[config.mk]
export PLATFORM = ihp-sg13g2
export DESIGN_NAME = sound_arbiter
export DESIGN_NICKNAME = d
export VERILOG_FILES = /design/src/rtl/sound_pkg.sv /design/src/rtl/ms_tick.sv /design/src/rtl/sound_arbiter.sv
export SDC_FILE = /design/constraint.sdc
export NUM_CORES = 1
export LEC_CHECK = 0
export ABC_AREA = 1
export BUFFER_PORTS_ARGS = -buffer_cell sg13g2_buf_2
export CAP_MARGIN = 5
export CORE_MARGIN = 22
export CORE_UTILIZATION = 35
export DETAILED_ROUTE_END_ITERATION = 10
export MAX_ROUTING_LAYER = Metal4
export PLACE_DENSITY_LB_ADDON = 0.2
export REMOVE_ABC_BUFFERS = 1
export SYNTH_ARGS = -nofsm -noshare
export SYNTH_HDL_FRONTEND = slang
export SYNTH_SLANG_ARGS = --single-unit
export TNS_END_PERCENT = 30
[constraint.sdc]
create_clock -name CLK -period 1.7 [get_ports CLK]
set_input_delay 0.255 -clock CLK [delete_from_list [all_inputs] [get_ports CLK]]
set_output_delay 0.255 -clock CLK [all_outputs]
set_load 0.05 [all_outputs]
[src/rtl/sound_pkg.sv]
`default_nettype none
// ============================================================================
//  Module      : sound_pkg
//  Description : Shared types and constants for the sound arbiter: FSM state
//                encoding, sound-event indices and the beep pattern table.
//  Revision    : 1.0 - initial release
// ============================================================================
package sound_pkg;

    localparam int unsigned NUM_EV = 4;

    // Controller state encoding
    typedef enum logic [1:0] {
        ST_IDLE = 2'd0,
        ST_ON   = 2'd1,
        ST_GAP  = 2'd2
    } state_t;

    // Sound-event indices; a higher index means a higher priority
    localparam logic [1:0] EV_MOVE = 2'd0;
    localparam logic [1:0] EV_DROP = 2'd1;
    localparam logic [1:0] EV_LINE = 2'd2;
    localparam logic [1:0] EV_OVER = 2'd3;

    // One beep pattern: number of beeps, tone length and gap length in ms
    typedef struct packed {
        logic [2:0] beeps;
        logic [9:0] on_ms;
        logic [9:0] gap_ms;
    } pattern_t;

    localparam pattern_t PAT_MOVE = '{beeps: 3'd1, on_ms: 10'd20,  gap_ms: 10'd20};
    localparam pattern_t PAT_DROP = '{beeps: 3'd1, on_ms: 10'd60,  gap_ms: 10'd40};
    localparam pattern_t PAT_LINE = '{beeps: 3'd3, on_ms: 10'd100, gap_ms: 10'd50};
    localparam pattern_t PAT_OVER = '{beeps: 3'd4, on_ms: 10'd300, gap_ms: 10'd100};

    // Pattern table lookup by event index
    function automatic pattern_t pattern_lookup(input logic [1:0] idx);
        pattern_t pat;
        case (idx)
            EV_MOVE: pat = PAT_MOVE;
            EV_DROP: pat = PAT_DROP;
            EV_LINE: pat = PAT_LINE;
            default: pat = PAT_OVER;
        endcase
        return pat;
    endfunction

    // Index of the highest set bit (0 when nothing is set)
    function automatic logic [1:0] highest_pending(input logic [3:0] pend);
        logic [1:0] idx;
        idx = 2'd0;
        for (int i = 0; i < 4; i++) begin
            if (pend[i]) begin
                idx = 2'(i);
            end
        end
        return idx;
    endfunction

    // Event index to one-hot grant vector
    function automatic logic [3:0] to_onehot(input logic [1:0] idx);
        return 4'b0001 << idx;
    endfunction

endpackage : sound_pkg
`default_nettype wire

[src/rtl/ms_tick.sv]
`default_nettype none
// ============================================================================
//  Module      : ms_tick
//  Description : 1 ms prescaler. Emits a one-cycle Tick every T1MS+1 enabled
//                cycles; the count is held at zero whenever En is low.
//  Revision    : 1.0 - initial release
// ============================================================================
module ms_tick #(
    parameter logic [15:0] T1MS = 16'd49_999
) (
    input  logic CLK,
    input  logic RST,
    input  logic En,
    output logic Tick
);

    logic [15:0] cnt_q;

    // Free-running 0..T1MS counter while enabled, parked at zero otherwise
    always_ff @(posedge CLK) begin
        if (RST || !En) begin
            cnt_q <= '0;
        end else if (cnt_q == T1MS) begin
            cnt_q <= '0;
        end else begin
            cnt_q <= cnt_q + 16'd1;
        end
    end

    assign Tick = En && (cnt_q == T1MS);

endmodule : ms_tick
`default_nettype wire

[src/rtl/sound_arbiter.sv]
`default_nettype none
// ============================================================================
//  Module      : sound_arbiter
//  Description : Buzzer sequencer. Latches one-cycle sound requests as pending
//                flags, plays the highest-priority one as a beep pattern and
//                lets game-over preempt any lower-priority pattern.
//  Revision    : 1.0 - initial release
// ============================================================================
module sound_arbiter
    import sound_pkg::*;
#(
    parameter logic [15:0] T1MS = 16'd49_999
) (
    input  logic       CLK,
    input  logic       RST,
    input  logic [3:0] Req,
    input  logic       Mute,
    output logic       Pin_Out,
    output logic [3:0] Grant,
    output logic       Busy,
    output logic       Done
);

    state_t     state_q;
    logic [3:0] pend_q;
    logic [3:0] pend_d;
    logic [1:0] idx_q;
    logic [3:0] grant_q;
    logic [2:0] beep_q;
    logic [9:0] ms_q;
    logic       done_q;

    logic       tick;
    logic       busy_w;
    logic       preempt;
    logic [1:0] sel;
    logic [2:0] beep_inc;
    pattern_t   pat;

    assign busy_w   = (state_q != ST_IDLE);
    assign pat      = pattern_lookup(idx_q);
    assign sel      = highest_pending(pend_q);
    assign beep_inc = beep_q + 3'd1;
    // Game-over aborts anything except itself
    assign preempt  = Req[EV_OVER] && busy_w && (idx_q != EV_OVER);

    ms_tick #(
        .T1MS (T1MS)
    ) u_ms_tick (
        .CLK  (CLK),
        .RST  (RST),
        .En   (busy_w),
        .Tick (tick)
    );

    // Pending flags: new requests always set; a grant clears only its own bit,
    // so a request arriving on the grant cycle survives for a replay
    always_comb begin
        pend_d = pend_q | Req;
        if ((state_q == ST_IDLE) && (|pend_q)) begin
            pend_d = (pend_q & ~to_onehot(sel)) | Req;
        end
    end

    // Pattern sequencer: IDLE -> ON <-> GAP -> IDLE, with preemption to IDLE
    always_ff @(posedge CLK) begin
        if (RST) begin
            state_q <= ST_IDLE;
            pend_q  <= '0;
            idx_q   <= '0;
            grant_q <= '0;
            beep_q  <= '0;
            ms_q    <= '0;
            done_q  <= 1'b0;
        end else begin
            pend_q <= pend_d;
            done_q <= 1'b0;
            case (state_q)
                ST_IDLE: begin
                    if (|pend_q) begin
                        state_q <= ST_ON;
                        idx_q   <= sel;
                        grant_q <= to_onehot(sel);
                        beep_q  <= '0;
                        ms_q    <= '0;
                    end
                end
                ST_ON: begin
                    if (preempt) begin
                        state_q <= ST_IDLE;
                        grant_q <= '0;
                        ms_q    <= '0;
                    end else if (tick) begin
                        if (ms_q == pat.on_ms - 10'd1) begin
                            state_q <= ST_GAP;
                            ms_q    <= '0;
                        end else begin
                            ms_q <= ms_q + 10'd1;
                        end
                    end
                end
                ST_GAP: begin
                    if (preempt) begin
                        state_q <= ST_IDLE;
                        grant_q <= '0;
                        ms_q    <= '0;
                    end else if (tick) begin
                        if (ms_q == pat.gap_ms - 10'd1) begin
                            beep_q <= beep_inc;
                            ms_q   <= '0;
                            if (beep_inc < pat.beeps) begin
                                state_q <= ST_ON;
                            end else begin
                                state_q <= ST_IDLE;
                                grant_q <= '0;
                                done_q  <= 1'b1;
                            end
                        end else begin
                            ms_q <= ms_q + 10'd1;
                        end
                    end
                end
                default: begin
                    state_q <= ST_IDLE;
                    grant_q <= '0;
                end
            endcase
        end
    end

    // Mute only gates the pin; sequencing carries on regardless
    assign Pin_Out = (state_q == ST_ON) && !Mute;
    assign Grant   = grant_q;
    assign Busy    = busy_w;
    assign Done    = done_q;

endmodule : sound_arbiter
`default_nettype wire

Word-level counts from Yosys, hierarchy flattened:

Index checks and enable logic that the tools add are counted.

* register bits after elaboration: 42
* bits in latches: 0
* RAM bits: 0
* bits in read-only memories: 0
* input port bits: 7
* output and inout port bits: 7
* logic and storage cells: 96
* memories kept: 0

* $add $sub $neg: 5
* $mul: 0
* divide/modulo/power cells: 0
* order comparisons: 1
* equality and inequality tests: 18
* shift-type cells: 1
* multiplexer cells: 35
* bitwise operators: 7
* reductions and logical operators: 21

Operator list (count)
* two-way mux 10 bit: 7
* one-hot mux 23 bit (3 select lines): 1
* one-hot mux 10 bit (3 select lines): 1
* two-way mux 4 bit: 7
* == test 10 bit: 2
* subtractor 10 x 1 -> 10 bit (second input constant): 2
* two-way mux 2 bit: 9
* adder 16 x 1 -> 16 bit (second input constant): 1
* == test 16 bit (second input constant): 1
* != test 3 bit (second input constant): 5
* AND reduction 5 bit: 3
* two-way mux 3 bit: 4
* one-hot mux 4 bit (3 select lines): 1
* adder 10 x 1 -> 10 bit (second input constant): 1
* != test 2 bit (second input constant): 5
* bitwise OR 4 bit: 2
* one-hot mux 2 bit (3 select lines): 1
* one-hot mux 3 bit (2 select lines): 1
* logical AND 1 bit: 5
* OR reduction 5 bit: 1
* AND 4 bit: 1
* == test 2 x 1 -> 1 bit (second input constant): 2
* == test 2 bit (second input constant): 2
* zero test 2 bit: 2
* other kinds (15): 21

Logic depth before layout (Yosys ltp):

* depth after elaboration: 8
* mapped depth: 14
* gate-level depth less buffers: 14

Hierarchy:

Synthesis repeated with hierarchy kept, for this count alone.

* cell total of the unflattened synthesis: 314
* area total of the unflattened synthesis: 4430.8 um^2

Modules (own cells, without submodules)
* sound_arbiter: instances 1, cells each 225, area each 3040.9 um^2, seq. area each 1273.7 um^2
* ms_tick: instances 1, cells each 89, area each 1389.8 um^2, seq. area each 783.8 um^2

Worst setup path after synthesis:

OpenSTA, ideal clock, no wires.

* path kind: reg2reg
* start: register state_q[1]
* end: register ms_q[9]
* setup time: 121 ps
* arrival time: 1236 ps
* data required time: 1579 ps
* slack: 344 ps
* stages on the path, launching flop included: 10
* path buffers: 0
* clock period less this slack: 1356 ps
* path through: dfrbpq_1 > nor2_2 > inv_1 > nor2_1 > o21ai_1 > nand2_2 > inv_4 > nand3_1 > xnor2_1 > nor2b_1

* word-level cells in the longest chain between the ends: 5
* elaborated cells on any way between the ends: 15
* classes of those cells: eq/ne: 5; mux: 3; reduce/logical: 7

Ends and longest elaborated chain
* start, declared: RTL line sound_arbiter.sv:24 `state_t state_q;`
* start signal, assigned: RTL line sound_arbiter.sv:68 `state_q <= ST_IDLE;`
* start signal, assigned: RTL line sound_arbiter.sv:81 `state_q <= ST_ON;`
* start signal, assigned: RTL line sound_arbiter.sv:90 `state_q <= ST_IDLE;`
* nonzero test 2 bit (*): RTL line sound_arbiter.sv:40 `assign busy_w = (state_q != ST_IDLE);`
* net Busy: RTL line sound_arbiter.sv:20 `output logic Busy,`
* logical AND 1 bit (2 in a row): RTL line sound_arbiter.sv:45 `assign preempt = Req[EV_OVER] && busy_w && (idx_q != EV_OVER);`
* != test 3 bit (no line) (tied with other cells)
* AND reduction 4 bit (no line) / one-hot mux 10 bit (3 select lines) (equally long branches)
* end signal, assigned: RTL line sound_arbiter.sv:98 `ms_q <= ms_q + 10'd1;`
* end signal, assigned: RTL line sound_arbiter.sv:119 `ms_q <= ms_q + 10'd1;`
* end, declared: RTL line sound_arbiter.sv:30 `logic [9:0] ms_q;`

The timed path passes the listed nets; every way through them passes the cells marked *.
A chain may end at the register's enable or synchronous reset.

Worst setup path in the final report:

* start: register state_q[1]
* end: register ms_q[0]

* word-level cells in the longest chain between the ends: 5
* elaborated cells on any way between the ends: 15
* classes of those cells: eq/ne: 5; mux: 3; reduce/logical: 7

Ends and longest elaborated chain (RTL line)
* nonzero test 2 bit: sound_arbiter.sv:40
* logical AND 1 bit (2 in a row): sound_arbiter.sv:45
* != test 3 bit (no line) (tied with other cells)
* AND reduction 4 bit (no line) / one-hot mux 10 bit (3 select lines) (equally long branches)

Parallel ways exist; a longest one is shown, timed or not.

==> results.sh <==
export IMPL_ios=14
export IMPL_drive_above_1_share_pct=11.14
export IMPL_drv_cap=0
export IMPL_reg2regPathDepth=11
export IMPL_start_util_pct=36.43
export IMPL_hold_class="in -> reg"
export IMPL_area_delta_synth_final_pct=15.00
export IMPL_path_clk_slew_ps=50
export IMPL_wl_per_cell_um=17.93
export IMPL_comb_power_share_pct=26.3
export IMPL_coreArea_um2=11580
export IMPL_critPathLaunch="state_q[1]"
export IMPL_synthCells=302
export IMPL_root_buffer="buf_4"
export IMPL_yosysTopAreaCell="dfrbpq_1"
export IMPL_cts_buffers=9
export IMPL_overflow=0
export IMPL_finalSetupViolCount=0
export IMPL_clk_latency_ps=230
export IMPL_initialDrtViolationCount=62
export IMPL_fin_crit_sh_pct=93.23
export IMPL_synth_most_common_cell="inv_1"
export IMPL_crit_arrival_ps=1710
export IMPL_dp_hpwl_um=5188
export IMPL_grt_max_degree=9
export IMPL_synth_flop_cell="dfrbpq_1"
export IMPL_fin_crit_ps=1585
export IMPL_avgSynthCellArea_um2=13.97
export IMPL_layout_setup_ws_ps=115.1
export IMPL_switching_share_pct=28.78
export IMPL_reg2reg_from="state_q[1]"
export IMPL_place_congestion=0.5865
export IMPL_ant_nets=0
export IMPL_fin_nets=380
export IMPL_rsz0062_at_grt="yes"
export IMPL_yosys_top_cells_area="dfrbpq_1 (49%), nor2_1 (7.2%), inv_1 (6.4%), nand2_1 (6.2%), a21oi_1 (5.6%)"
export IMPL_drv_fanout=0
export IMPL_num_vias=1962
export IMPL_yosysSeqAreaShare_pct=48.75
export IMPL_routed_via_density=5.204
export IMPL_drc=0
export IMPL_power_switching_w=0.0007892
export IMPL_tap_cells=0
export IMPL_drt_wl_total_um=6760
export IMPL_fmax_ghz=0.6310
export IMPL_dieArea_um2=23660
export IMPL_num_rows=28
export IMPL_p_per_area_nw_per_um2=565.0
export IMPL_cts_tree="built"
export IMPL_power_leakage_nw=429.5
export IMPL_n_fill_cell=754
export IMPL_ys_top_cells_by_count="inv_1 (50), dfrbpq_1 (42), nor2_1 (42), nand2_1 (36), a21oi_1 (26)"
export IMPL_synth_seq_cells=42
export IMPL_die_w_um=153.8
export IMPL_worst_pin_slew_ps=228.1
export IMPL_cp_endpoint="ms_q[0]"
export IMPL_crit_path_start_kind="register"
export IMPL_pwr_share_clk_pct=16.1
export IMPL_r2r_end="ms_q[0]"
export IMPL_slew_viol_final=0
export IMPL_worstSetupEndpointType="register"
export IMPL_die_h_um=153.8
export IMPL_finalHoldViolCount=0
export IMPL_clock_sinks=42
export IMPL_synth_top_area_share_pct=48.75
export IMPL_first_pass_iters=4
export IMPL_timing_hold_ws_ps=174.3
export IMPL_syn_area_um2=4220
export IMPL_clockBufferDepth=2
export IMPL_ctsHtreeMaxLevel=3
export IMPL_grt_pass1_wl_um=11100
export IMPL_power_frac_seq_pct=57.6
export IMPL_track_usage_pct=5.772
export IMPL_critPathRequiredTime_ps=1820
export IMPL_internal_power_w=0.001953
export IMPL_ir_drop_mv=3.605
export IMPL_clock_skew_ps=5.332
export IMPL_worstPathMaxFanout=7
export IMPL_critPathKind="reg -> reg"
export IMPL_n_antenna_cell=0
export IMPL_ys_warn_count=1
export IMPL_numPortBuffers=13
export IMPL_grt_pass1_vias=2008
export IMPL_pre_cts_ws_ps=19.87
export IMPL_max_slew_margin_pct=90.90
export IMPL_r2r_slack_ps=120
export IMPL_outcome="finished clean"
export IMPL_antenna_found_initial=0
export IMPL_synth_distinct_cells=23
## kinds of logic (layout without fill, tap and decap cells)
family,count (synthesis),in the layout,synth area share [%]
xor gates and xnor gates,11,11,3.783
DFF,42,42,48.75
buffers and inverters,55,89,7.395
and+or+nand+nor,144,144,29.36
AOI/OAI and AO/OA,49,49,10.53
other,1,42,0.1720
## final cells by class
type	instances	area, µm²	area share, %
multi-input combinational	204	1843	37.98
sequential	42	2059	42.43
inverter	53	297.6	6.131
clock buffer	9	130.6	2.692
timing repair buffer	21	185.1	3.813
tie	42	304.8	6.280
clock inverter	6	32.66	0.6729
## worst max-delay path: stages (launching register included)
cell and delay [ps]:
dfrbpq_1 260, nor2b_1 260, nand2_1 180, inv_2 70, nor2_2 50, inv_1 60
o21ai_1 110, nand2_2 90, buf_4 120, buf_1 100, xnor2_1 90, and2_1 90
## power by group through the flow
stage / logic [W] / registers (W) / clock network (W)
2_1_floorplan: 0.000498 / 0.00160 / 0
3_3_place_gp: 0.000687 / 0.00160 / 0
3_5_place_dp: 0.000691 / 0.00160 / 0
4_1_cts: 0.000695 / 0.00158 / 0.000463
5_1_grt: 0.000809 / 0.00159 / 0.000501
6_report: 0.000721 / 0.00158 / 0.000441
## state kept, by name (all words and copies together) (netlist names)
signal,count
Done,1
Grant,4
beep_q,3
idx_q,2
ms_q,10
pend_q,4
state_q,2
u_ms_tick.cnt_q,16
## routing by layer
metal	track usage [%]	vias to the layer above	wire, µm
Metal2	10.52	828	3688
Metal5	-	-	0
Metal1	-	1115	-
Metal3	6.555	19	2988
Metal4	0	0	83
## metrics by stage
stage / setup TNS [ps] / instance area [µm²] / std cells / util [%] / power [W]
final: 0 / 4854 / 377 / 41.90 / 0.002742
after global placement: 0 / 4650 / 358 / 40.15 / 0.002283
after detailed placement: 0 / 4650 / 358 / 40.15 / 0.002289
after floorplan: 0 / 4503 / 341 / - / 0.002102
after CTS: 0 / 4814 / 373 / 41.56 / 0.002738
after global routing: -4.376 / 4854 / 377 / 41.90 / 0.002901
## timing repair
action / CTS / global route
setup endpoints to repair: 0 / 9
gates resized for setup: 0 / 1
setup buffers: 0 / 4
hold buffers: 0 / 0
## worst min path at each step
stage	start	to	slack, ps	depth (start not counted)
2_1_floorplan	u_ms_tick.cnt_q[0]	u_ms_tick.cnt_q[0]	260	1
3_3_place_gp	u_ms_tick.cnt_q[0]	u_ms_tick.cnt_q[0]	270	1
3_5_place_dp	ms_q[5]	ms_q[5]	280	2
4_1_cts	Req[0]	pend_q[0]	160	3
5_1_grt	Req[1]	pend_q[1]	160	3
6_report	Req[0]	pend_q[0]	170	3
## cell usage in the layout (no fill, tap or decap), drive strengths merged, types with 2 or more instances in the layout
cell	n
nor3	28
nand4	5
tiehi	42
nand3b	2
nor2	46
nor2b	8
xnor2	11
dfrbpq	42
nand2	41
a21oi	26
o21ai	23
buf	30
nand3	7
nor4	5
inv	59
No activity file was read; power rests on OpenSTA's default activity.
